This run uses the ASAP7 PDK with modified .lib files. The gates' delay, capacitance and power values were changed, so the results differ from those of the original ASAP7. The other PDK files (.lef, .gds, wire RC) are unchanged.

--- src/rtl/plc_scan_ctrl_pkg.sv ---
// Shared definitions for the PLC scan-cycle sequencer: state encodings and
// default timing parameters.
package plc_scan_ctrl_pkg;

  localparam int unsigned PHASE_BITS    = 3;
  localparam int unsigned DEF_WDT_LIMIT = 1000;
  localparam int unsigned DEF_MIN_SCAN  = 0;

  typedef enum logic [PHASE_BITS-1:0] {
    IDLE   = 3'd0,
    SAMPLE = 3'd1,
    EXEC   = 3'd2,
    COMMIT = 3'd3,
    WAIT   = 3'd4,
    FAULT  = 3'd5
  } state_t;

endpackage

--- src/rtl/plc_scan_ctrl_if.sv ---
// CPU-facing side of the scan controller: I/O images, END pulse and CPU
// reset/run controls.
interface plc_scan_ctrl_if #(
  parameter int unsigned WIDTH = 16
);
  logic [WIDTH-1:0] in_image;
  logic [WIDTH-1:0] out_shadow;
  logic             scan_end;
  logic             cpu_rst;
  logic             cpu_run;

  modport master (
    output in_image,
    output cpu_rst,
    output cpu_run,
    input  out_shadow,
    input  scan_end
  );

  modport slave (
    input  in_image,
    input  cpu_rst,
    input  cpu_run,
    output out_shadow,
    output scan_end
  );
endinterface

--- src/rtl/plc_scan_ctrl_wdt_timer.sv ---
// Clear/enable counter that saturates at all-ones, with a terminal-count
// flag raised once the count reaches the supplied limit.
module wdt_timer #(
  parameter int unsigned BITS = 16
) (
  input  logic            clk,
  input  logic            rst,
  input  logic            clr,
  input  logic            en,
  input  logic [BITS-1:0] limit,
  output logic            tc
);
  logic [BITS-1:0] count;

  always_ff @(posedge clk) begin
    if (rst || clr) begin
      count <= '0;
    end else if (en && (count != '1)) begin
      count <= count + BITS'(1);
    end
  end

  assign tc = (count >= limit);
endmodule

--- src/rtl/plc_scan_ctrl.sv ---
// Scan-cycle sequencer: freezes inputs, runs the CPU until END or watchdog
// expiry, commits outputs, and optionally pads the scan to a minimum period.
module plc_scan_ctrl
  import plc_scan_ctrl_pkg::*;
#(
  parameter int unsigned WIDTH     = 16,
  parameter int unsigned WDT_BITS  = 16,
  parameter int unsigned WDT_LIMIT = DEF_WDT_LIMIT,
  parameter int unsigned MIN_SCAN  = DEF_MIN_SCAN
) (
  input  logic                  clk_in,
  input  logic                  rst_in,
  input  logic                  start,
  input  logic                  fault_clr,
  input  logic [WIDTH-1:0]      in_pins,
  output logic [WIDTH-1:0]      out_pins,
  output logic                  wdt_fault,
  output logic [15:0]           scan_count,
  output logic [PHASE_BITS-1:0] phase,
  plc_scan_ctrl_if.master       cpu
);
  localparam logic [WDT_BITS-1:0] WDT_TC = WDT_BITS'(WDT_LIMIT - 1);
  // Exit test is made on the timer value before this cycle's increment,
  // so comparing against MIN_SCAN-2 yields a period of exactly MIN_SCAN.
  localparam logic [WDT_BITS-1:0] SCAN_TC =
    (MIN_SCAN >= 2) ? WDT_BITS'(MIN_SCAN - 2) : '0;

  state_t state, state_nxt;
  logic   wdt_clr, wdt_en, wdt_tc;
  logic   scan_clr, scan_en, scan_tc;

  wdt_timer #(.BITS(WDT_BITS)) u_wdt (
    .clk   (clk_in),
    .rst   (rst_in),
    .clr   (wdt_clr),
    .en    (wdt_en),
    .limit (WDT_TC),
    .tc    (wdt_tc)
  );

  wdt_timer #(.BITS(WDT_BITS)) u_scan (
    .clk   (clk_in),
    .rst   (rst_in),
    .clr   (scan_clr),
    .en    (scan_en),
    .limit (SCAN_TC),
    .tc    (scan_tc)
  );

  always_ff @(posedge clk_in) begin
    if (rst_in) begin
      state <= IDLE;
    end else begin
      state <= state_nxt;
    end
  end

  always_comb begin
    state_nxt = state;
    wdt_clr   = 1'b0;
    wdt_en    = 1'b0;
    scan_clr  = 1'b0;
    scan_en   = 1'b0;
    case (state)
      IDLE: begin
        if (start) state_nxt = SAMPLE;
      end
      SAMPLE: begin
        wdt_clr   = 1'b1;
        scan_clr  = 1'b1;
        state_nxt = EXEC;
      end
      EXEC: begin
        wdt_en  = 1'b1;
        scan_en = 1'b1;
        if (cpu.scan_end)  state_nxt = COMMIT;
        else if (wdt_tc)   state_nxt = FAULT;
      end
      COMMIT, WAIT: begin
        scan_en = 1'b1;
        if (scan_tc) state_nxt = start ? SAMPLE : IDLE;
        else         state_nxt = WAIT;
      end
      FAULT: begin
        if (fault_clr) state_nxt = IDLE;
      end
      default: state_nxt = IDLE;
    endcase
  end

  always_ff @(posedge clk_in) begin
    if (rst_in) begin
      cpu.in_image <= '0;
      out_pins     <= '0;
      scan_count   <= '0;
    end else begin
      if (state == SAMPLE) cpu.in_image <= in_pins;
      if (state == COMMIT) begin
        out_pins   <= cpu.out_shadow;
        scan_count <= scan_count + 16'd1;
      end
      if ((state == EXEC) && (state_nxt == FAULT)) out_pins <= '0;
    end
  end

  assign cpu.cpu_rst = (state != EXEC);
  assign cpu.cpu_run = (state == EXEC);
  assign wdt_fault   = (state == FAULT);
  assign phase       = state;
endmodule

--- src/flat_wrapper.sv ---
// flat-port wrapper written by rule: the top's interface ports become plain ports
module plc_scan_ctrl_flat import plc_scan_ctrl_pkg::*;
#(
  parameter int unsigned WIDTH     = 16,
  parameter int unsigned WDT_BITS  = 16,
  parameter int unsigned WDT_LIMIT = DEF_WDT_LIMIT,
  parameter int unsigned MIN_SCAN  = DEF_MIN_SCAN
)
  (clk_in, rst_in, start, fault_clr, in_pins, out_pins, wdt_fault, scan_count, phase, cpu_in_image, cpu_cpu_rst, cpu_cpu_run, cpu_out_shadow, cpu_scan_end);
  plc_scan_ctrl_if #(.WIDTH(WIDTH)) cpu_i ();
  input  logic clk_in;
  input  logic rst_in;
  input  logic start;
  input  logic fault_clr;
  input  logic [WIDTH-1:0] in_pins;
  output logic [WIDTH-1:0] out_pins;
  output logic wdt_fault;
  output logic [15:0] scan_count;
  output logic [PHASE_BITS-1:0] phase;
  output wire logic [$bits(cpu_i.in_image)-1:0] cpu_in_image;
  output wire logic [$bits(cpu_i.cpu_rst)-1:0] cpu_cpu_rst;
  output wire logic [$bits(cpu_i.cpu_run)-1:0] cpu_cpu_run;
  input wire logic [$bits(cpu_i.out_shadow)-1:0] cpu_out_shadow;
  input wire logic [$bits(cpu_i.scan_end)-1:0] cpu_scan_end;
  assign cpu_in_image = cpu_i.in_image;
  assign cpu_cpu_rst = cpu_i.cpu_rst;
  assign cpu_cpu_run = cpu_i.cpu_run;
  assign cpu_i.out_shadow = cpu_out_shadow;
  assign cpu_i.scan_end = cpu_scan_end;
  plc_scan_ctrl #(.WIDTH(WIDTH), .WDT_BITS(WDT_BITS), .WDT_LIMIT(WDT_LIMIT), .MIN_SCAN(MIN_SCAN)) u_core (.clk_in(clk_in), .rst_in(rst_in), .start(start), .fault_clr(fault_clr), .in_pins(in_pins), .out_pins(out_pins), .wdt_fault(wdt_fault), .scan_count(scan_count), .phase(phase), .cpu(cpu_i));
endmodule
--- config.mk ---
export PLATFORM = asap7
export DESIGN_NAME = plc_scan_ctrl_flat
export DESIGN_NICKNAME = d
export VERILOG_FILES = /design/src/rtl/plc_scan_ctrl_pkg.sv /design/src/rtl/plc_scan_ctrl_if.sv /design/src/rtl/plc_scan_ctrl_wdt_timer.sv /design/src/rtl/plc_scan_ctrl.sv /design/src/flat_wrapper.sv
export SDC_FILE = /design/constraint.sdc
export NUM_CORES = 1
export LEC_CHECK = 0
export ABC_AREA = 1
export BC_NLDM_LIB_FILES = /design/modified/asap7sc7p5t_AO_RVT_FF_nldm_211120.lib /design/modified/asap7sc7p5t_INVBUF_RVT_FF_nldm_220122.lib /design/modified/asap7sc7p5t_OA_RVT_FF_nldm_211120.lib /design/modified/asap7sc7p5t_SIMPLE_RVT_FF_nldm_211120.lib /design/modified/asap7sc7p5t_SEQ_RVT_FF_nldm_220123.lib
export BUFFER_PORTS_ARGS = -buffer_cell BUFx2_ASAP7_75t_R
export CAP_MARGIN = 20
export CORE_UTILIZATION = 55
export CORNER = BC
export CTS_CLUSTER_SIZE = 14
export DETAILED_ROUTE_END_ITERATION = 10
export PLACE_DENSITY = 0.78
export SLEW_MARGIN = 20
export SYNTH_ARGS = -nofsm -noshare
export SYNTH_HDL_FRONTEND = slang
export SYNTH_HIERARCHICAL = 1
export SYNTH_MINIMUM_KEEP_SIZE = 0
export SYNTH_SLANG_ARGS = --single-unit
--- constraint.sdc ---
# times in ps, capacitances in fF
create_clock -name clk_in -period 330 [get_ports clk_in]
set_input_delay 66 -clock clk_in [delete_from_list [all_inputs] [get_ports clk_in]]
set_output_delay 66 -clock clk_in [all_outputs]
set_load 3 [all_outputs]
--- asap7_excerpts/config.mk ---
# From asap7/config.mk (excerpt)
# A value set with ?= is a default, which the design's own settings replace.
export DONT_USE_CELLS          = *x1p*_ASAP7* *xp*_ASAP7*
export DONT_USE_CELLS          += SDF* ICG*
export PLACE_DENSITY ?= 0.60
export MIN_ROUTING_LAYER       ?= M2
export MIN_CLK_ROUTING_LAYER   ?= M4
export MAX_ROUTING_LAYER       ?= M7
--- asap7_excerpts/tech.lef ---
# From asap7/lef/asap7_tech_1x_201209.lef (excerpt)
LAYER M1
  TYPE ROUTING ;
  DIRECTION VERTICAL ;
  PITCH 0.036 ;
  WIDTH 0.018 ;
END M1
LAYER M2
  TYPE ROUTING ;
  DIRECTION HORIZONTAL ;
  WIDTH 0.018 ;
  PITCH 0.045 0.036 ;
END M2
LAYER M3
  TYPE ROUTING ;
  DIRECTION VERTICAL ;
  PITCH 0.036 ;
  WIDTH 0.018 ;
END M3
LAYER M4
  TYPE ROUTING ;
  DIRECTION HORIZONTAL ;
  PITCH 0.048 ;
  WIDTH 0.024 ;
END M4
LAYER M5
  TYPE ROUTING ;
  DIRECTION VERTICAL ;
  PITCH 0.048 ;
  WIDTH 0.024 ;
END M5
LAYER M6
  TYPE ROUTING ;
  DIRECTION HORIZONTAL ;
  PITCH 0.064 ;
  WIDTH 0.032 ;
END M6
LAYER M7
  TYPE ROUTING ;
  DIRECTION VERTICAL ;
  PITCH 0.064 ;
  WIDTH 0.032 ;
  TYPE ROUTING ;
  DIRECTION VERTICAL ;
END M7
# From asap7/lef/asap7sc7p5t_28_R_1x_220121a.lef (excerpt)
SITE asap7sc7p5t
  CLASS CORE ;
  SIZE 0.054 BY 0.270 ;
END asap7sc7p5t
--- asap7_excerpts/setRC.tcl ---
# From asap7/setRC.tcl (excerpt)
# Resistance in kohm and capacitance in fF, per um of wire. Final timing uses extracted values instead.
set_layer_rc -layer M2 -resistance 4.62311E-02 -capacitance 1.84542E-01
set_layer_rc -layer M3 -resistance 3.63251E-02 -capacitance 1.53955E-01
set_layer_rc -layer M4 -resistance 2.03083E-02 -capacitance 1.89434E-01
set_layer_rc -layer M5 -resistance 1.93005E-02 -capacitance 1.71593E-01
set_layer_rc -layer M6 -resistance 1.18619E-02 -capacitance 1.76146E-01
set_layer_rc -layer M7 -resistance 1.25311E-02 -capacitance 1.47030E-01
set_wire_rc -signal -resistance 3.23151E-02 -capacitance 1.73323E-01
set_wire_rc -clock -resistance 5.13971E-02 -capacitance 1.44549E-01
--- asap7_excerpts/modified/cells.lib ---
/* modified .lib (not the original values) */
/* An excerpt, not the whole library; the values are the modified ones that the flow read. Cells:
   for some kinds of gate, the type with the most instances after synthesis of the first run. Some
   cells of the worst setup path after synthesis of the first run are included. Some of that path's
   arcs have their delay table, with only the index points near the path's slews and loads. The
   other tables are samples, cut to their first index points. All files have the units and
   conditions of the first. Other cells, attributes and tables are omitted. */
/* /design/modified/asap7sc7p5t_AO_RVT_FF_nldm_211120.lib (modified) */
library (asap7sc7p5t_AO_RVT_FF_nldm_211120) {
  delay_model : table_lookup;
  capacitive_load_unit (1,ff);
  leakage_power_unit : "1pW";
  time_unit : "1ps";
  voltage_unit : "1V";
  input_threshold_pct_fall : 50;
  input_threshold_pct_rise : 50;
  nom_voltage : 0.77;
  output_threshold_pct_fall : 50;
  output_threshold_pct_rise : 50;
  slew_lower_threshold_pct_fall : 10;
  slew_lower_threshold_pct_rise : 10;
  slew_upper_threshold_pct_fall : 90;
  slew_upper_threshold_pct_rise : 90;
  lu_table_template (delay_template_7x7_x1) {
    variable_1 : input_net_transition;
    variable_2 : total_output_net_capacitance;
  }
  power_lut_template (power_template_7x7_x1) {
    variable_1 : input_transition_time;
    variable_2 : total_output_net_capacitance;
  }
  cell (AO21x1_ASAP7_75t_R) {
    area : 0.08748;
    pin (Y) {
      direction : output;
      function : "(A1 * A2) + (B)";
      timing () {
        related_pin : "A1";
        timing_sense : positive_unate;
        timing_type : combinational;
        cell_fall (delay_template_7x7_x1) {
          index_1 ("5, 10");
          index_2 ("0.72, 1.44, 2.88");
          values ( \
            "9.97997, 11.5088, 14.1569", \
            "11.0247, 12.5526, 15.2041" \
          );
        }
      }
    }
    pin (A1) {
      direction : input;
      capacitance : 0.880411;
    }
    pin (A2) {
      direction : input;
      capacitance : 0.900526;
    }
    pin (B) {
      direction : input;
      capacitance : 0.900937;
    }
  }
  cell (AOI21x1_ASAP7_75t_R) {
    area : 0.11664;
    leakage_power () {
      value : 100.183;
    }
    pin (Y) {
      direction : output;
      function : "(!A1 * !B) + (!A2 * !B)";
      internal_power () {
        related_pin : "B";
        when : "(!A1 * !A2)";
        rise_power (power_template_7x7_x1) {
          index_1 ("5, 10, 20");
          index_2 ("0.36, 0.72");
          values ( \
            "0.263088, 0.266961", \
            "0.258661, 0.260809", \
            "0.262099, 0.262868" \
          );
        }
      }
    }
    pin (A1) {
      direction : input;
      capacitance : 1.7605;
    }
    pin (A2) {
      direction : input;
      capacitance : 1.54747;
    }
    pin (B) {
      direction : input;
      capacitance : 1.7631;
    }
  }
}
/* /design/modified/asap7sc7p5t_INVBUF_RVT_FF_nldm_220122.lib (modified) */
library (asap7sc7p5t_INVBUF_RVT_FF_nldm_211120) {
  lu_table_template (delay_template_7x7_x1) {
    variable_1 : input_net_transition;
    variable_2 : total_output_net_capacitance;
  }
  cell (BUFx2_ASAP7_75t_R) {
    area : 0.0729;
    leakage_power () {
      value : 160.91;
    }
    pin (Y) {
      direction : output;
      function : "A";
    }
    pin (A) {
      direction : input;
      capacitance : 0.709762;
    }
  }
  cell (BUFx3_ASAP7_75t_R) {
    area : 0.08748;
    pin (Y) {
      direction : output;
      function : "A";
      timing () {
        related_pin : "A";
        timing_sense : positive_unate;
        timing_type : combinational;
        cell_rise (delay_template_7x7_x1) {
          index_1 ("10, 20, 40");
          index_2 ("5.76, 11.52, 23.04");
          values ( \
            "12.1884, 15.8503, 22.9463", \
            "14.0721, 17.7044, 24.8027", \
            "16.6017, 20.2977, 27.3645" \
          );
        }
      }
    }
    pin (A) {
      direction : input;
      capacitance : 0.853021;
    }
  }
  cell (INVx1_ASAP7_75t_R) {
    area : 0.04374;
    leakage_power () {
      value : 53.4906;
    }
    pin (Y) {
      direction : output;
      function : "!A";
      timing () {
        related_pin : "A";
        timing_sense : negative_unate;
        timing_type : combinational;
        cell_rise (delay_template_7x7_x1) {
          index_1 ("10, 20, 40");
          index_2 ("2.88, 5.76");
          values ( \
            "12.5882, 20.1878", \
            "16.0743, 23.6779", \
            "21.4407, 30.6086" \
          );
        }
      }
    }
    pin (A) {
      direction : input;
      capacitance : 1.0119;
    }
  }
}
/* /design/modified/asap7sc7p5t_OA_RVT_FF_nldm_211120.lib (modified) */
library (asap7sc7p5t_OA_RVT_FF_nldm_211120) {
  lu_table_template (delay_template_7x7_x1) {
    variable_1 : input_net_transition;
    variable_2 : total_output_net_capacitance;
  }
  cell (OA21x2_ASAP7_75t_R) {
    area : 0.10206;
    leakage_power () {
      value : 195.348;
    }
    pin (Y) {
      direction : output;
      function : "(A1 * B) + (A2 * B)";
      timing () {
        related_pin : "A1";
        timing_sense : positive_unate;
        timing_type : combinational;
        cell_rise (delay_template_7x7_x1) {
          index_1 ("5, 10, 20");
          index_2 ("1.44, 2.88, 5.76");
          values ( \
            "14.9911, 17.4166, 21.5714", \
            "16.3919, 18.818, 22.9695", \
            "19.0775, 21.4786, 25.6217" \
          );
        }
      }
    }
    pin (A1) {
      direction : input;
      capacitance : 0.884251;
    }
    pin (A2) {
      direction : input;
      capacitance : 0.927341;
    }
    pin (B) {
      direction : input;
      capacitance : 0.909939;
    }
  }
}
/* /design/modified/asap7sc7p5t_SIMPLE_RVT_FF_nldm_211120.lib (modified) */
library (asap7sc7p5t_SIMPLE_RVT_FF_nldm_250407) {
  lu_table_template (delay_template_7x7) {
    variable_1 : input_net_transition;
    variable_2 : total_output_net_capacitance;
  }
  power_lut_template (power_template_7x7) {
    variable_1 : input_transition_time;
    variable_2 : total_output_net_capacitance;
  }
  cell (AND3x1_ASAP7_75t_R) {
    area : 0.08748;
    cell_leakage_power : 118.647;
    leakage_power () {
      value : 118.647;
    }
    pin (Y) {
      direction : output;
      function : "(A * B * C)";
      timing () {
        related_pin : "A";
        timing_sense : positive_unate;
        timing_type : combinational;
        cell_rise (delay_template_7x7) {
          index_1 ("10, 20, 40, 80");
          index_2 ("0.72, 1.44, 2.88");
          values ( \
            "19.7365, 22.6908, 27.7558", \
            "22.6251, 25.5949, 30.6759", \
            "26.5162, 29.5157, 34.7277", \
            "32.0275, 35.058, 40.215" \
          );
        }
      }
    }
    pin (A) {
      direction : input;
      capacitance : 0.699055;
    }
    pin (B) {
      direction : input;
      capacitance : 0.655318;
    }
    pin (C) {
      direction : input;
      capacitance : 0.690596;
    }
  }
  cell (MAJx2_ASAP7_75t_R) {
    area : 0.13122;
    cell_leakage_power : 111.202;
    leakage_power () {
      value : 111.202;
    }
    pin (Y) {
      direction : output;
      function : "(A * B) + (A * C) + (B * C)";
      timing () {
        related_pin : "A";
        timing_sense : positive_unate;
        timing_type : combinational;
        cell_rise (delay_template_7x7) {
          index_1 ("5, 10");
          index_2 ("1.44, 2.88, 5.76");
          values ( \
            "17.2482, 19.9167, 24.4818", \
            "18.7472, 21.4116, 25.9656" \
          );
        }
      }
    }
    pin (A) {
      direction : input;
      capacitance : 0.844914;
    }
    pin (B) {
      direction : input;
      capacitance : 1.6009;
    }
    pin (C) {
      direction : input;
      capacitance : 1.37864;
    }
  }
  cell (NAND2x1_ASAP7_75t_R) {
    area : 0.08748;
    cell_leakage_power : 75.2135;
    leakage_power () {
      value : 75.2135;
    }
    pin (Y) {
      direction : output;
      function : "(!A) + (!B)";
      internal_power () {
        related_pin : "B";
        rise_power (power_template_7x7) {
          index_1 ("5, 10, 20");
          index_2 ("0.72, 1.44, 2.88");
          values ( \
            "0.194244, 0.212372, 0.228958", \
            "0.177162, 0.19289, 0.211183", \
            "0.171123, 0.180532, 0.193154" \
          );
        }
      }
    }
    pin (A) {
      direction : input;
      capacitance : 1.07898;
    }
    pin (B) {
      direction : input;
      capacitance : 1.08055;
    }
  }
  cell (NAND3x1_ASAP7_75t_R) {
    area : 0.16038;
    pin (Y) {
      direction : output;
      function : "(!A) + (!B) + (!C)";
      timing () {
        related_pin : "A";
        timing_sense : negative_unate;
        timing_type : combinational;
        cell_rise (delay_template_7x7) {
          index_1 ("10, 20, 40, 80");
          index_2 ("2.88, 5.76");
          values ( \
            "17.1548, 26.2047", \
            "20.9407, 30.0141", \
            "27.4619, 37.8442", \
            "37.0205, 50.4974" \
          );
        }
      }
    }
    pin (A) {
      direction : input;
      capacitance : 1.42068;
    }
    pin (B) {
      direction : input;
      capacitance : 1.38196;
    }
    pin (C) {
      direction : input;
      capacitance : 1.33341;
    }
  }
  cell (NOR2x1_ASAP7_75t_R) {
    area : 0.08748;
    cell_leakage_power : 75.6903;
    leakage_power () {
      value : 75.6903;
    }
    pin (Y) {
      direction : output;
      function : "(!A * !B)";
      timing () {
        related_pin : "B";
        timing_sense : negative_unate;
        timing_type : combinational;
        cell_rise (delay_template_7x7) {
          index_1 ("5, 10");
          index_2 ("0.72, 1.44");
          values ( \
            "5.31601, 7.06249", \
            "6.54217, 8.39279" \
          );
        }
      }
    }
    pin (A) {
      direction : input;
      capacitance : 1.22017;
    }
    pin (B) {
      direction : input;
      capacitance : 1.23669;
    }
  }
  cell (OR2x4_ASAP7_75t_R) {
    area : 0.11664;
    cell_leakage_power : 279.573;
    leakage_power () {
      value : 279.573;
    }
    pin (Y) {
      direction : output;
      function : "(A) + (B)";
      timing () {
        related_pin : "B";
        timing_sense : positive_unate;
        timing_type : combinational;
        cell_fall (delay_template_7x7) {
          index_1 ("40, 80");
          index_2 ("2.88, 5.76");
          values ( \
            "37.5484, 40.757", \
            "47.2059, 50.587" \
          );
        }
      }
    }
    pin (A) {
      direction : input;
      capacitance : 0.641778;
    }
    pin (B) {
      direction : input;
      capacitance : 0.640554;
    }
  }
  cell (TIEHIx1_ASAP7_75t_R) {
    area : 0.04374;
    cell_leakage_power : 0.942682;
    leakage_power () {
      value : 0.942682;
    }
    pin (H) {
      direction : output;
      function : "1";
    }
  }
  cell (XOR2x2_ASAP7_75t_R) {
    area : 0.16038;
    cell_leakage_power : 135.639;
    leakage_power () {
      value : 135.639;
    }
    pin (Y) {
      direction : output;
      function : "(A * !B) + (!A * B)";
      timing () {
        related_pin : "A";
        timing_sense : non_unate;
        timing_type : combinational;
        cell_rise (delay_template_7x7) {
          index_1 ("5, 10");
          index_2 ("1.44, 2.88");
          values ( \
            "26.0527, 28.9684", \
            "27.7076, 30.628" \
          );
        }
      }
    }
    pin (A) {
      direction : input;
      capacitance : 1.09541;
    }
    pin (B) {
      direction : input;
      capacitance : 1.18991;
    }
  }
}
/* /design/modified/asap7sc7p5t_SEQ_RVT_FF_nldm_220123.lib (modified) */
library (asap7sc7p5t_SEQ_RVT_FF_nldm_220123) {
  lu_table_template (delay_template_7x7) {
    variable_1 : input_net_transition;
    variable_2 : total_output_net_capacitance;
  }
  power_lut_template (passive_power_template_7x1) {
    variable_1 : input_transition_time;
  }
  cell (DFFHQNx1_ASAP7_75t_R) {
    area : 0.2916;
    leakage_power () {
      value : 192.893;
    }
    pin (QN) {
      direction : output;
      function : "IQN";
      timing () {
        related_pin : "CLK";
        timing_sense : non_unate;
        timing_type : rising_edge;
        cell_fall (delay_template_7x7) {
          index_1 ("5, 10");
          index_2 ("2.88, 5.76, 11.52");
          values ( \
            "28.2645, 34.2893, 44.3381", \
            "29.3046, 35.3287, 45.3675" \
          );
        }
      }
    }
    pin (CLK) {
      direction : input;
      capacitance : 0.636852;
      internal_power () {
        when : "(!D * !QN)";
        fall_power (passive_power_template_7x1) {
          index_1 ("5, 10");
          values ( \
            "0.919722, 0.912298" \
          );
        }
      }
    }
    pin (D) {
      direction : input;
      capacitance : 0.758047;
    }
    ff (IQN,IQNN) {
      clocked_on : "CLK";
      next_state : "!D";
    }
  }
}
(results with the modified .lib)
== Word-level counts from Yosys, hierarchy flattened ==
Cells that the tools add are included.

* Add/subtract/negate cells: 3
* Order comparisons: 2
* Equal/unequal tests: 9
* Muxes and demuxes: 10
* Reduce and logical (&&, ||, !) cells: 8

{| class="wikitable"
|+ Operators by type and width
! kind !! count
|-
| adder 16 x 1 -> 16 bit (second input constant) || 3
|-
| inequality test 16 bit (second input constant) || 2
|-
| >= comparator 16 x 1 -> 1 bit (second input constant) || 1
|-
| >= comparator 16 x 10 -> 1 bit (second input constant) || 1
|-
| two-way mux 3 bit || 5
|-
| case mux 3 bit (5 select lines) || 1
|-
| equality test 3 bit (second input constant) || 3
|-
| equality test 3 x 2 -> 1 bit (second input constant) || 2
|-
| two-way mux 1 bit || 4
|-
| OR reduction 2 bit || 2
|-
| equality test 3 x 1 -> 1 bit (second input constant) || 1
|-
| logical AND 1 bit || 3
|-
| zero test 3 bit || 1
|-
| inequality test 3 x 2 -> 1 bit (second input constant) || 1
|-
| OR reduction 3 bit || 1
|-
| logical OR 1 bit || 1
|}

* Register bits: 83
* Input bits: 37
* Logic and storage cells: 38

== Longest topological paths before layout ==
Gate-level depths: netlist of the first run.

* Depth after elaboration: 7
* Depth in mapped cells: 13
* Depth with buffers taken out: 10

== Modules after synthesis ==
The synthesis of the first run kept the hierarchy.

{| class="wikitable"
|+ By module, submodules not included
! module !! times used !! cells an instance !! area each (um^2)
|-
| wdt_timer || 2 || 183 || 22.293
|-
| plc_scan_ctrl || 1 || 300 || 36.960
|}

== Least setup slack after synthesis of the first run ==
No wires, ideal clock.

* Kind: register to register
* From: register u_core.state[1] (netlist: u_core/phase[1])
* To: register u_core.u_scan.count[1]
* Data arrival time: 243.7 ps
* Path slack: 75.9 ps
* Stages on the path, launching flop included: 11
* Path buffers: 1
* Clock period less this slack: 254.1 ps
* Cell sequence: DFFHQNx1 INVx1 AND3x1 BUFx3 INVx1 NAND3x1 INVx1 OR2x4 AO31x2 AO21x1 NOR2x1

* Cells in the longest elaborated chain, start to end: 4

{| class="wikitable"
|+ RTL lines
! element !! line !! text
|-
| from (decl) || plc_scan_ctrl.sv:28 || <nowiki>state_t state, state_nxt;</nowiki>
|-
| from (signal assigned) || plc_scan_ctrl.sv:54 || <nowiki>state <= state_nxt;</nowiki>
|-
| equality test 3 x 2 -> 1 bit || -- ||
|-
| via cpu_cpu_run || flat_wrapper.sv:22 || <nowiki>output wire logic [$bits(cpu_i.cpu_run)-1:0] cpu_cpu_run;</nowiki>
|-
| OR reduction 3 bit (no source line) || -- ||
|-
| two-way mux 1 bit || plc_scan_ctrl.sv:64 || <nowiki>case (state)</nowiki>
|-
| via u_core.scan_en || plc_scan_ctrl.sv:30 || <nowiki>logic scan_clr, scan_en, scan_tc;</nowiki>
|-
| logical AND 1 bit || plc_scan_ctrl_wdt_timer.sv:18 || <nowiki>end else if (en && (count != '1)) begin</nowiki>
|-
| to (signal assigned) || plc_scan_ctrl_wdt_timer.sv:19 || <nowiki>count <= count + BITS'(1);</nowiki>
|-
| to (decl) || plc_scan_ctrl_wdt_timer.sv:13 || <nowiki>logic [BITS-1:0] count;</nowiki>
|}

The timed path passes the listed nets, and every way through them passes these cells.
A chain may end at the register's enable or synchronous reset.

== Worst setup path in the final report of the first run ==
* From: register u_core.state[2] (netlist: u_core/phase[2])
* To: register u_core.u_scan.count[13]

* Cells in the longest elaborated chain, start to end: 4

{| class="wikitable"
|+ RTL lines
! element !! line
|-
| equality test 3 x 2 -> 1 bit / equality test 3 bit (equally long branches) || plc_scan_ctrl.sv:64
|-
| OR reduction 3 bit (no source line) || --
|-
| two-way mux 1 bit || plc_scan_ctrl.sv:64
|-
| logical AND 1 bit || plc_scan_ctrl_wdt_timer.sv:18
|}

Parallel ways exist; a longest one is shown, timed or not.

== Cells and area after synthesis of the first run, for the excerpt's cell types ==
{| class="wikitable"
|+ Cells by type
! library cell !! count !! area of all instances (um^2)
|-
| INVx1 || 106 || 4.636
|-
| DFFHQNx1 || 83 || 24.203
|-
| NAND2x1 || 77 || 6.736
|-
| NOR2x1 || 70 || 6.124
|-
| AOI21x1 || 61 || 7.115
|-
| AO21x1 || 50 || 4.374
|-
| OA21x2 || 36 || 3.674
|-
| XOR2x2 || 18 || 2.887
|-
| AND3x1 || 16 || 1.400
|-
| MAJx2 || 12 || 1.575
|-
| BUFx2 || 9 || 0.656
|-
| NAND3x1 || 7 || 1.123
|-
| BUFx3 || 6 || 0.525
|-
| OR2x4 || 2 || 0.233
|-
| TIEHIx1 || 1 || 0.044
|-
| other types (23) || 112 || 16.242
|-
| all cells || 666 || 81.546
|}

== Slew, load and delay along the worst setup path after synthesis of the first run ==
No wires, ideal clock.

* Kind: register to register
* Clock arrival at the launching flip-flop: 0.0 ps

{| class="wikitable"
|+ Arc by arc
! library cell !! pins !! edge in and out !! input slew (ps) !! output load (fF) !! cell delay (ps) !! output arrival (ps)
|-
| DFFHQNx1 || CLK -> QN || rise -> fall || 0.0 || 5.92 || 33.5 || 33.5
|-
| INVx1 || A -> Y || fall -> rise || 26.5 || 3.51 || 19.6 || 53.1
|-
| AND3x1 || A -> Y || rise -> rise || 26.4 || 0.85 || 24.4 || 77.5
|-
| BUFx3 || A -> Y || rise -> rise || 11.9 || 12.69 || 16.9 || 94.4
|-
| INVx1 || A -> Y || rise -> fall || 19.5 || 5.66 || 20.8 || 115.3
|-
| NAND3x1 || A -> Y || fall -> rise || 30.5 || 4.32 || 29.3 || 144.6
|-
| INVx1 || A -> Y || rise -> fall || 43.7 || 7.23 || 31.6 || 176.2
|-
| OR2x4 || B -> Y || fall -> fall || 42.8 || 1.41 || 36.6 || 212.7
|-
| AO31x2 || B -> Y || fall -> fall || 10.8 || 3.18 || 13.3 || 226.0
|-
| AO21x1 || A1 -> Y || fall -> fall || 8.0 || 1.23 || 11.7 || 237.7
|-
| NOR2x1 || B -> Y || fall -> rise || 7.6 || 0.76 || 6.0 || 243.7
|}

* Data arrival time: 243.7 ps
* Data required time: 319.7 ps
* Path slack: 75.9 ps

(results with the modified .lib)
==> summary.md, run 1 <==
| Metric | Value |
|---|---|
| CP startpoint | u_core/phase[2]$_SDFF_PP0_ |
| Finished Cell Area | 93.72 sq um |
| Cell Area, Placed | 91.74 sq um |
| Multi-input gate area | 49.38 sq um |
| Status | complete, no violations |
| Flop2flop setup slack | 55 ps |
| Crit path kind | flip-flop to flip-flop |
| DRT Wirelength | 1382 um |
| Fillers | 774 |
| Setup Buffers After CTS | 0 |
| Sequential area share after synthesis | 29.68% |
| Final net count | 845 |
| Avg WL per Cell | 1.534 um |
| Critical path arrival | 303 ps |
| YS warnings | 35 |
| Cell variety after synth | 38 |
| Core area | 144.3 sq um |
| Core Util, Final | 64.93% |
| Leading area contributor after synthesis | DFFHQNx1 |
| CP Max Fanout | 19 |
| Average size of a mapped cell | 0.1224 sq um |
| Startpoint types | flip-flop |
| R2R depth | 9 |
| Worst-Skew Late Latency | 35 ps |
| Vias | 5437 |
| Yosys top cell area share | 29.68% |
| Largest net degree at the start of global routing | 22 |
| Peak Freq | 3639 MHz |
| Worst EP required | 359 ps |
| Clock slew at reported path FFs | 16 ps |
| H-tree depth | 3 |
| Area grow syn2layout | 14.93% |
| CP endpoint kind | flip-flop |
| Hold Crit Class | flip-flop to flip-flop |
| Sequential Area | 24.20 sq um |
| Clock Path Buffers | 2 |
| Most common flop cell mapped by yosys | DFFHQNx1 |
| Placed cells | 885 |
| Routability congestion estimate | 0.5736 |
| Top cells by area, synth | DFFHQNx1 (30%), AOI21x1 (8.7%), NAND2x1 (8.3%) |
| Gr usage total | 8.694% |
| Die width | 14.18 um |
| CTS resizes | 0 |
| Vias in the first global route | 5294 |
| GR Layer Usage M3 | 18.10% |
| Period utilisation layout | 83.27% |
| Root Driver | BUFx4 |
| Initial DRC count | 68 |
| First-pass GRT wire length | 2287 um |
| Rows | 44 |
| ANT cells | 0 |
| Post-synth ARST share | 0% |
| Max rail drop VDD | 0.003558 V |
| Post-Layout Cell Count | 901 |
| Final Hold Slack | 26.48 ps |
| Crit path to | u_core/u_scan/count[13]$_SDFFE_PP0P_ |
| M2 Use GR | 18.87% |
| DRC | 0 |
| RSZ-0062 raised after global routing | no |
| Final Max Tran Viols | 0 |
| Gr ovfl total | 0 |
| Area of the mapped netlist | 81.55 sq um |
| Share of post-route cells with drive strength above 1 | 31.37% |
| Period minus WS final | 274.8 ps |
| HPWL after DPL | 1114 um |
| Die ar. | 201.0 sq um |
| Post-route antenna net violation count | 0 |
| Syn Inst Count | 666 |
| TritonCTS Sinks | 83 |
| Worst slew pin tran | 144.0 ps |
| Via/cell ratio | 6.034 |
| Clock tree from TritonCTS | built |
| Grt M4 use | 2.236% |
| Total negative setup slack | 0 ps |
| I/O Pins | 91 |
| Initial Util | 56.49% |
| Max Cap Violations | 0 |
| Clock Skews | 2.676 ps |
| Relative max-transition margin | 55.00% |
| Pwr dens | 11120 nW/um^2 |
| R2R Path Start | u_core/phase[2]$_SDFF_PP0_ |
| Final number of hold-violating endpoints | 0 |
| Hold Buf Count CTS | 0 |
| Die height | 14.18 um |
| Static leakage | 76.42 nW |
| Pre-antenna DRT Iters | 2 |
| IO buf count | 90 |
| CTS Buf Count | 9 |
| Reg2reg end | u_core/u_scan/count[13]$_SDFFE_PP0P_ |
| Setup violators final | 0 |
| Count of state elements after synthesis | 83 |
| Busiest grt layer | M2 |
[state kept, by name, summed over array words and instances, names as in the netlist]
register / cells
u_core/cpu.in_image: 16
u_core/u_wdt/count: 16
u_core/scan_count: 16
u_core/phase: 3
u_core/u_scan/count: 16
u_core/out_pins: 16
[how the worst min path moves through the flow]
| stage | slack [ps] | cells after the start | end | startpoint |
|---|---|---|---|---|
| 2_1_floorplan | 25 | 1 | u_core/scan_count[12]$_SDFFE_PP0P_ | u_core/scan_count[12]$_SDFFE_PP0P_ |
| 3_3_place_gp | 26 | 1 | u_core/scan_count[12]$_SDFFE_PP0P_ | u_core/scan_count[12]$_SDFFE_PP0P_ |
| 3_5_place_dp | 27 | 1 | u_core/scan_count[12]$_SDFFE_PP0P_ | u_core/scan_count[12]$_SDFFE_PP0P_ |
| 4_1_cts | 27 | 1 | u_core/scan_count[12]$_SDFFE_PP0P_ | u_core/scan_count[12]$_SDFFE_PP0P_ |
| 5_1_grt | 27 | 1 | u_core/scan_count[12]$_SDFFE_PP0P_ | u_core/scan_count[12]$_SDFFE_PP0P_ |
| 6_report | 26 | 1 | u_core/scan_count[12]$_SDFFE_PP0P_ | u_core/scan_count[12]$_SDFFE_PP0P_ |
[layer usage]
layer  wire length [um]  share of wire (%)  up-vias
M2                  550                 40     2844
M7                    0                  0        -
M5                   48                3.5        0
M4                  109                7.9       51
M1                    -                  -     2328
M6                    0                  0        0
M3                  673                 49      214
[worst max-delay path, cell delays in order, from the launching register on]
cell      delay [ps]
DFFHQNx1          40
INVx5             13
NOR2x2            28
NAND2x2           16
BUFx3             20
INVx4             23
NOR2x1            35
INVx1             54
AO21x1            22
NOR2x2             6
[synth_stat cells (10+ instances only)]
library cell / number
AND2x2: 10
AND3x1: 16
AO21x1: 50
AO31x2: 13
AOI21x1: 61
DFFHQNx1: 83
INVx1: 106
INVx2: 15
MAJx2: 12
NAND2x1: 77
NOR2x1: 70
NOR2x2: 11
NOR3x1: 15
OA21x2: 36
XOR2x2: 18
[per-stage QoR]
step	power (mW)	setup WS (ps)
final	1.042	55.22
after global routing	1.063	45.22
after CTS	1.046	58.49
after detailed placement	0.7122	57.33
after global placement	0.7109	62.62
after floorplan	0.6755	75.91
[cells in the final DEF, fill, tap and decap left out, drive strengths merged, types with 9 or more instances in the layout]
master and count:
XOR2 20, DFFHQN 83, OA21 36, MAJ 12
AO21 50, AND3 19, NOR2 81, BUF 106
TIELO 45, NAND3 9, AOI21 61, INV 132
AND2 12, NOR3 19, AO31 13, TIEHI 13
NAND2 85
[layout make-up]
type,instances,area share (%)
Multi-Input combinational cell,434,52.69
Sequential cell,83,25.82
Timing Repair Buffer,95,7.467
Inverter,127,6.456
Tap cell,88,2.738
Tie cell,58,2.707
Clock buffer,11,1.665
Clock inverter,5,0.4512
[where the power goes]
group | leakage (nW) | switching, mW | internal, mW | total [mW]
Sequential | 17.5 | 0.0119 | 0.503 | 0.515
Combinational | 56.0 | 0.113 | 0.0677 | 0.181
Clock | 2.98 | 0.175 | 0.172 | 0.347
Total | 76.4 | 0.300 | 0.742 | 1.04
[cells by family (layout without fill, tap and decap cells)]
family,after synthesis,after routing,synth area share [%]
compound gates,173,173,24.71
xor+xnor,20,20,3.969
fa+ha+maj,12,12,1.931
buf+inv,147,238,9.655
flops,83,83,29.68
other cells,2,58,0.1073
simple gates,229,229,29.95
Power figures use the tool's default switching activity.
==> inputs of run 2 (changes only) <==
--- a/config.mk
+++ b/config.mk
@@ -9,11 +9,11 @@
 export BC_NLDM_LIB_FILES = /design/modified/asap7sc7p5t_AO_RVT_FF_nldm_211120.lib /design/modified/asap7sc7p5t_INVBUF_RVT_FF_nldm_220122.lib /design/modified/asap7sc7p5t_OA_RVT_FF_nldm_211120.lib /design/modified/asap7sc7p5t_SIMPLE_RVT_FF_nldm_211120.lib /design/modified/asap7sc7p5t_SEQ_RVT_FF_nldm_220123.lib
 export BUFFER_PORTS_ARGS = -buffer_cell BUFx2_ASAP7_75t_R
 export CAP_MARGIN = 20
-export CORE_UTILIZATION = 55
+export CORE_UTILIZATION = 53
 export CORNER = BC
 export CTS_CLUSTER_SIZE = 14
 export DETAILED_ROUTE_END_ITERATION = 10
-export PLACE_DENSITY = 0.78
+export PLACE_DENSITY = 0.79
 export SLEW_MARGIN = 20
 export SYNTH_ARGS = -nofsm -noshare
 export SYNTH_HDL_FRONTEND = slang
==> constraint.sdc (replaced) <==
# times in ps, capacitances in fF
create_clock -name clk_in -period 235 [get_ports clk_in]
set_input_delay 47 -clock clk_in [delete_from_list [all_inputs] [get_ports clk_in]]
set_output_delay 47 -clock clk_in [all_outputs]
set_load 3 [all_outputs]
(results with the modified .lib)
==> summary.md, run 2 (synthesized netlist as in run 1, its figures left out) <==
| Metric | Value |
|---|---|
| Area grow syn2layout | 16.79% |
| Int Pwr | 1.143 mW |
| R2R Path Start | u_core/phase[1]$_SDFF_PP0_ |
| CP dominant cell by count | INVx2 |
| CTS resizes | 0 |
| Hold path startpoint | start |
| Fin worst setup slack | 20.94 ps |
| Most frequent cells in the layout | INVx1 (102), BUFx2 (90), DFFHQNx1 (83), NAND2x1 (77), NOR2x1 (70) |
| Setup violators final | 0 |
| Rows | 45 |
| Final Max Tran Viols | 0 |
| Hold Path Cell Cnt | 3 |
| Die width | 14.40 um |
| DRT Wirelength | 1410 um |
| Die height | 14.40 um |
| Pre-antenna DRT Iters | 2 |
| CP Buf/Inv Count | 3 |
| Critical path arrival | 243 ps |
| Static leakage | 79.38 nW |
| Comb pwr share | 16.8% |
| Reg2reg end | u_core/u_scan/count[1]$_SDFFE_PP0P_ |
| Share of post-route cells with drive strength above 1 | 32.73% |
| Slowest stage delay, CP | 34 ps |
| Gr ovfl total | 0 |
| Core area | 150.2 sq um |
| RSZ-0062 raised after global routing | no |
| Crit path kind | flip-flop to flip-flop |
| Setup WS pre-CTS | 21.22 ps |
| Final net count | 854 |
| Clock Skews | 2.738 ps |
| First-pass GRT wire length | 2413 um |
| Vias in the first global route | 5486 |
| CP endpoint kind | flip-flop |
| R2R depth | 9 |
| Worst slew pin tran | 66.85 ps |
| I/O Pins | 91 |
| Cell Area, Placed | 92.77 sq um |
| Hold Buf Count CTS | 0 |
| Finished Cell Area | 95.24 sq um |
| Period utilisation layout | 91.09% |
| Clock slew at reported path FFs | 16 ps |
| TritonCTS Sinks | 83 |
| Period minus WS final | 214.1 ps |
| Final number of hold-violating endpoints | 0 |
| Post-Layout Cell Count | 912 |
| Flop2flop setup slack | 21 ps |
| CTS Buf Count | 9 |
| Initial DRC count | 71 |
| ANT cells | 0 |
| Initial Util | 54.27% |
| Final Hold Slack | 22.73 ps |
| Hold Crit Class | primary input to flip-flop |
| DRC | 0 |
| Avg WL per Cell | 1.546 um |
| H-tree depth | 3 |
| Total negative setup slack | 0 ps |
| Worst hold path endpoint | u_core/phase[0]$_SDFF_PP0_ |
| Post-route antenna net violation count | 0 |
| Setup Buffers After CTS | 0 |
| Critical path cell sequence | INVx1 > AND3x1 > INVx2 > NAND3x2 > INVx2 > OR2x4 > AO31x2 > AO21x1 > NOR2x1 |
| Clock Path Buffers | 2 |
| Startpoint types | flip-flop |
| Max rail drop VDD | 0.005542 V |
| Gr usage total | 8.617% |
| P_sw | 0.4289 mW |
| Most common cell after layout, fill and taps aside | INVx1 |
| Overall Power | 1.572 mW |
| HPWL after DPL | 1129 um |
| CP max stage cell | AND3x1 |
| Worst EP required | 264 ps |
| CP Max Fanout | 6 |
| Largest net degree at the start of global routing | 21 |
| Routability congestion estimate | 0.5489 |
| Clock share of power | 37.3% |
| Via/cell ratio | 6.166 |
| Max Cap Violations | 0 |
| IO buf count | 90 |
| Placed cells | 896 |
| Die ar. | 207.5 sq um |
| Pwr dens | 16510 nW/um^2 |
| Status | complete, no violations |
| Worst-Skew Late Latency | 35 ps |
| Top Family by Delay on Critical Path | simple AND/OR/NAND/NOR gates |
| Clock tree from TritonCTS | built |
| Root Driver | BUFx4 |
| Vias | 5623 |
| Switching part of the total | 27.28% |
| Peak Freq | 4672 MHz |
| Seq pwr share | 45.9% |
| Core Util, Final | 63.39% |
| Relative max-transition margin | 79.11% |
## run 2: cell types whose count changed in the layout (fill, tap and decap cells not counted)
cell	before	now
BUFx16f	2	4
BUFx3	5	14
INVx1	106	102
INVx2	16	20
INVx3	1	0
INVx4	6	5
NAND3x1	7	6
NAND3x2	2	3
## run 2: final cells by class
class | count | area (sq um)
multi-input combinational | 434 | 49.51
tie | 58 | 2.537
sequential | 83 | 24.20
tap | 90 | 2.624
clock inverter | 3 | 0.2624
timing repair buffer | 104 | 7.786
fill | 825 | 55.01
inverter | 127 | 6.109
clock buffer | 13 | 2.202
## run 2: worst max-delay path by stage
stage	from	end	cells past startpoint
after CTS	u_core/phase[1]$_SDFF_PP0_	u_core/u_scan/count[1]$_SDFFE_PP0P_	9
after floorplan	u_core/phase[1]$_SDFF_PP0_	u_core/u_scan/count[1]$_SDFFE_PP0P_	10
final	u_core/phase[1]$_SDFF_PP0_	u_core/u_scan/count[1]$_SDFFE_PP0P_	9
after detailed placement	u_core/phase[1]$_SDFF_PP0_	u_core/u_scan/count[1]$_SDFFE_PP0P_	9
after global placement	u_core/phase[1]$_SDFF_PP0_	u_core/u_scan/count[1]$_SDFFE_PP0P_	9
after global routing	u_core/phase[1]$_SDFF_PP0_	u_core/u_scan/count[1]$_SDFFE_PP0P_	9
## run 2: power groups by stage
stage	clock [mW]	combinational [mW]	sequential, mW
2_1_floorplan	0	0.205	0.746
3_3_place_gp	0	0.260	0.746
3_5_place_dp	0	0.262	0.746
4_1_cts	0.592	0.263	0.722
5_1_grt	0.606	0.274	0.722
6_report	0.587	0.263	0.722
## run 2: metal layers
layer  GRT usage (%)  wire length, um  vias to the layer above
M3             17.47              686                      229
M5             3.257               59                        0
M4             1.933              100                       56
M1                 -                -                     2344
M7                 0                0                        -
M6                 0                0                        0
M2             19.20              565                     2994
## run 2: worst min-delay path, stage by stage
cell     delay (ps)
BUFx2             8
OAI21x1           5
AOI21x1           5
==> inputs of run 3 (changes only) <==
--- a/config.mk
+++ b/config.mk
@@ -5,11 +5,10 @@
 export SDC_FILE = /design/constraint.sdc
 export NUM_CORES = 1
 export LEC_CHECK = 0
-export ABC_AREA = 1
 export BC_NLDM_LIB_FILES = /design/modified/asap7sc7p5t_AO_RVT_FF_nldm_211120.lib /design/modified/asap7sc7p5t_INVBUF_RVT_FF_nldm_220122.lib /design/modified/asap7sc7p5t_OA_RVT_FF_nldm_211120.lib /design/modified/asap7sc7p5t_SIMPLE_RVT_FF_nldm_211120.lib /design/modified/asap7sc7p5t_SEQ_RVT_FF_nldm_220123.lib
 export BUFFER_PORTS_ARGS = -buffer_cell BUFx2_ASAP7_75t_R
 export CAP_MARGIN = 20
-export CORE_UTILIZATION = 53
+export CORE_UTILIZATION = 52
 export CORNER = BC
 export CTS_CLUSTER_SIZE = 14
 export DETAILED_ROUTE_END_ITERATION = 10
(results with the modified .lib)
==> summary.md, run 3 <==
| Metric | Value |
|---|---|
| Post-Layout Cell Count | 806 |
| Die ar. | 180.7 sq um |
| Cell with the most instances after synthesis | DFFHQNx1 |
| Peak Freq | 4174 MHz |
| YS warnings | 35 |
| Clock Path Buffers | 2 |
| Cell variety after synth | 37 |
| Fin worst setup slack | -4.561 ps |
| Rows | 42 |
| Area grow syn2layout | 21.02% |
| Die width | 13.44 um |
| Gr usage total | 8.985% |
| Startpoint types | flip-flop |
| CP Max Fanout | 16 |
| Final Max Tran Viols | 0 |
| Final net count | 754 |
| I/O Pins | 91 |
| Area of the mapped netlist | 68.10 sq um |
| Die height | 13.44 um |
| Setup violators final | 16 |
| Hold path startpoint | rst_in |
| Reg2reg end | u_core/out_pins[2]$_SDFFE_PP0P_ |
| Max rail drop VDD | 0.007034 V |
| Pwr dens | 16060 nW/um^2 |
| Top cells by area, synth | DFFHQNx1 (36%), OA211x2 (8.0%), OR2x2 (5.3%) |
| M4 WL | 108 um |
| Vias | 5213 |
| First-pass GRT wire length | 2156 um |
| Post-route antenna net violation count | 0 |
| Leading area contributor after synthesis | DFFHQNx1 |
| Hold Crit Class | primary input to flip-flop |
| Final number of hold-violating endpoints | 0 |
| RSZ-0062 raised after global routing | yes |
| Most common flop cell mapped by yosys | DFFHQNx1 |
| Via/cell ratio | 6.468 |
| Setup Buffers After CTS | 0 |
| Yosys top cell area share | 35.54% |
| Average size of a mapped cell | 0.1261 sq um |
| Hold Buf Count CTS | 0 |
| CTS Buf Count | 9 |
| Relative max-transition margin | 73.14% |
| Static leakage | 81.21 nW |
| Crit path kind | flip-flop to flip-flop |
| HPWL after DPL | 1011 um |
| CP endpoint kind | flip-flop |
| Initial DRC count | 145 |
| M2 wire length | 527 um |
| Worst slew pin tran | 85.97 ps |
| Most common cell after layout, fill and taps aside | BUFx2 |
| DRC | 0 |
| TritonCTS Sinks | 83 |
| CTS resizes | 0 |
| Period minus WS final | 239.6 ps |
| Clock tree from TritonCTS | built |
| Most frequent cells in the layout | BUFx2 (91), DFFHQNx1 (82), INVx1 (68), TIELOx1 (50), OA211x2 (47) |
| IO buf count | 90 |
| R2R depth | 9 |
| Failing checks | negative setup slack |
| Vias in the first global route | 4970 |
| Syn Inst Count | 540 |
| DRT Wirelength | 1291 um |
| Critical path arrival | 272 ps |
| Period utilisation layout | 101.9% |
| Top cells by count, synth | DFFHQNx1 (83), INVx1 (70), OA211x2 (47) |
| Largest net degree at the start of global routing | 28 |
| Final Hold Slack | 29.96 ps |
| M3 WL | 618 um |
| Gr ovfl total | 0 |
| Core area | 129.2 sq um |
| Clock slew at reported path FFs | 16 ps |
| Max Cap Violations | 0 |
| Pre-antenna DRT Iters | 4 |
| R2R Path Start | u_core/u_wdt/count[10]$_SDFFE_PP0P_ |
| Hold Path Cell Cnt | 2 |
| Worst EP required | 268 ps |
| Share of post-route cells with drive strength above 1 | 43.35% |
| Avg WL per Cell | 1.602 um |
| Core Util, Final | 63.79% |
| Initial Util | 52.71% |
| Post-synth ARST share | 0% |
| Count of state elements after synthesis | 83 |
| Sequential area share after synthesis | 35.54% |
| Setup WS pre-CTS | -8.370 ps |
| Clock Skews | 3.258 ps |
| Status | complete, but fails checks |
| Worst hold path endpoint | u_core/scan_count[9]$_SDFFE_PP0P_ |
| ANT cells | 0 |
| H-tree depth | 3 |
| Routability congestion estimate | 0.5481 |
| Flop2flop setup slack | -5 ps |
| Root Driver | BUFx4 |
| Placed cells | 790 |
| Worst-Skew Late Latency | 35 ps |
## run 3: routing by layer
layer | part of all wire (%) | vias to the layer above | track usage [%]
M7 | 0 | - | 0
M6 | 0 | 0 | 0
M5 | 2.9 | 0 | 3.039
M4 | 8.4 | 42 | 2.108
M3 | 48 | 256 | 17.63
M2 | 41 | 2756 | 21.05
M1 | - | 2159 | -
## run 3: layout make-up
type	count	area, sq um
Clock buffer	11	1.108
Clock inverter	5	0.4082
Fill cell	653	46.79
Inverter	72	3.208
Multi-Input combinational cell	352	37.76
Sequential cell	83	24.22
Tap cell	84	2.449
Tie cell	66	2.887
Timing Repair Buffer	133	10.38
## run 3: through the flow
stage | instance area, sq um | power, mW | setup TNS, ps
2_1_floorplan | 70.99 | 0.8989 | -247.6
3_3_place_gp | 80.90 | 0.9520 | -59.18
3_5_place_dp | 80.90 | 0.9536 | -122.0
4_1_cts | 82.42 | 1.329 | -74.55
5_1_grt | 82.42 | 1.354 | -151.1
6_report | 82.42 | 1.324 | -63.35
## run 3: worst max-delay path by stage
stage	from	endpoint	slack (ps)
2_1_floorplan	u_core/u_wdt/count[14]$_SDFFE_PP0P_	u_core/out_pins[0]$_SDFFE_PP0P_	-20
3_3_place_gp	u_core/u_wdt/count[10]$_SDFFE_PP0P_	u_core/out_pins[1]$_SDFFE_PP0P_	-4
3_5_place_dp	u_core/u_wdt/count[10]$_SDFFE_PP0P_	u_core/out_pins[0]$_SDFFE_PP0P_	-8
4_1_cts	u_core/u_wdt/count[10]$_SDFFE_PP0P_	u_core/out_pins[2]$_SDFFE_PP0P_	-5
5_1_grt	u_core/u_wdt/count[10]$_SDFFE_PP0P_	u_core/out_pins[0]$_SDFFE_PP0P_	-10
6_report	u_core/u_wdt/count[10]$_SDFFE_PP0P_	u_core/out_pins[2]$_SDFFE_PP0P_	-5
## run 3: kinds of logic (layout without fill, tap and decap cells)
logic type                 after synthesis  after routing  share of synthesized area, %
AOI/OAI and AO/OA                      119            119                         20.51
xor gates and xnor gates                23             23                         5.416
adders and majority gates                6              6                         1.156
buffers and inverters                  103            221                         8.906
DFF                                     83             83                         35.54
other                                    2             66                        0.1285
and+or+nand+nor                        204            204                         28.35
## run 3: power breakdown
part,internal (mW),switching [mW]
clock network,0.159,0.234
logic,0.0966,0.116
registers,0.706,0.0115
total,0.962,0.362
## run 3: worst max-delay path: stages (launching register included)
cell and delay [ps]:
DFFHQNx1 29, XNOR2x2 30, OR5x1 35, OR3x1 30, AOI21x1 8, OR4x1 16
AND5x1 36, NOR2x1 12, BUFx6f 13, OA211x2 25
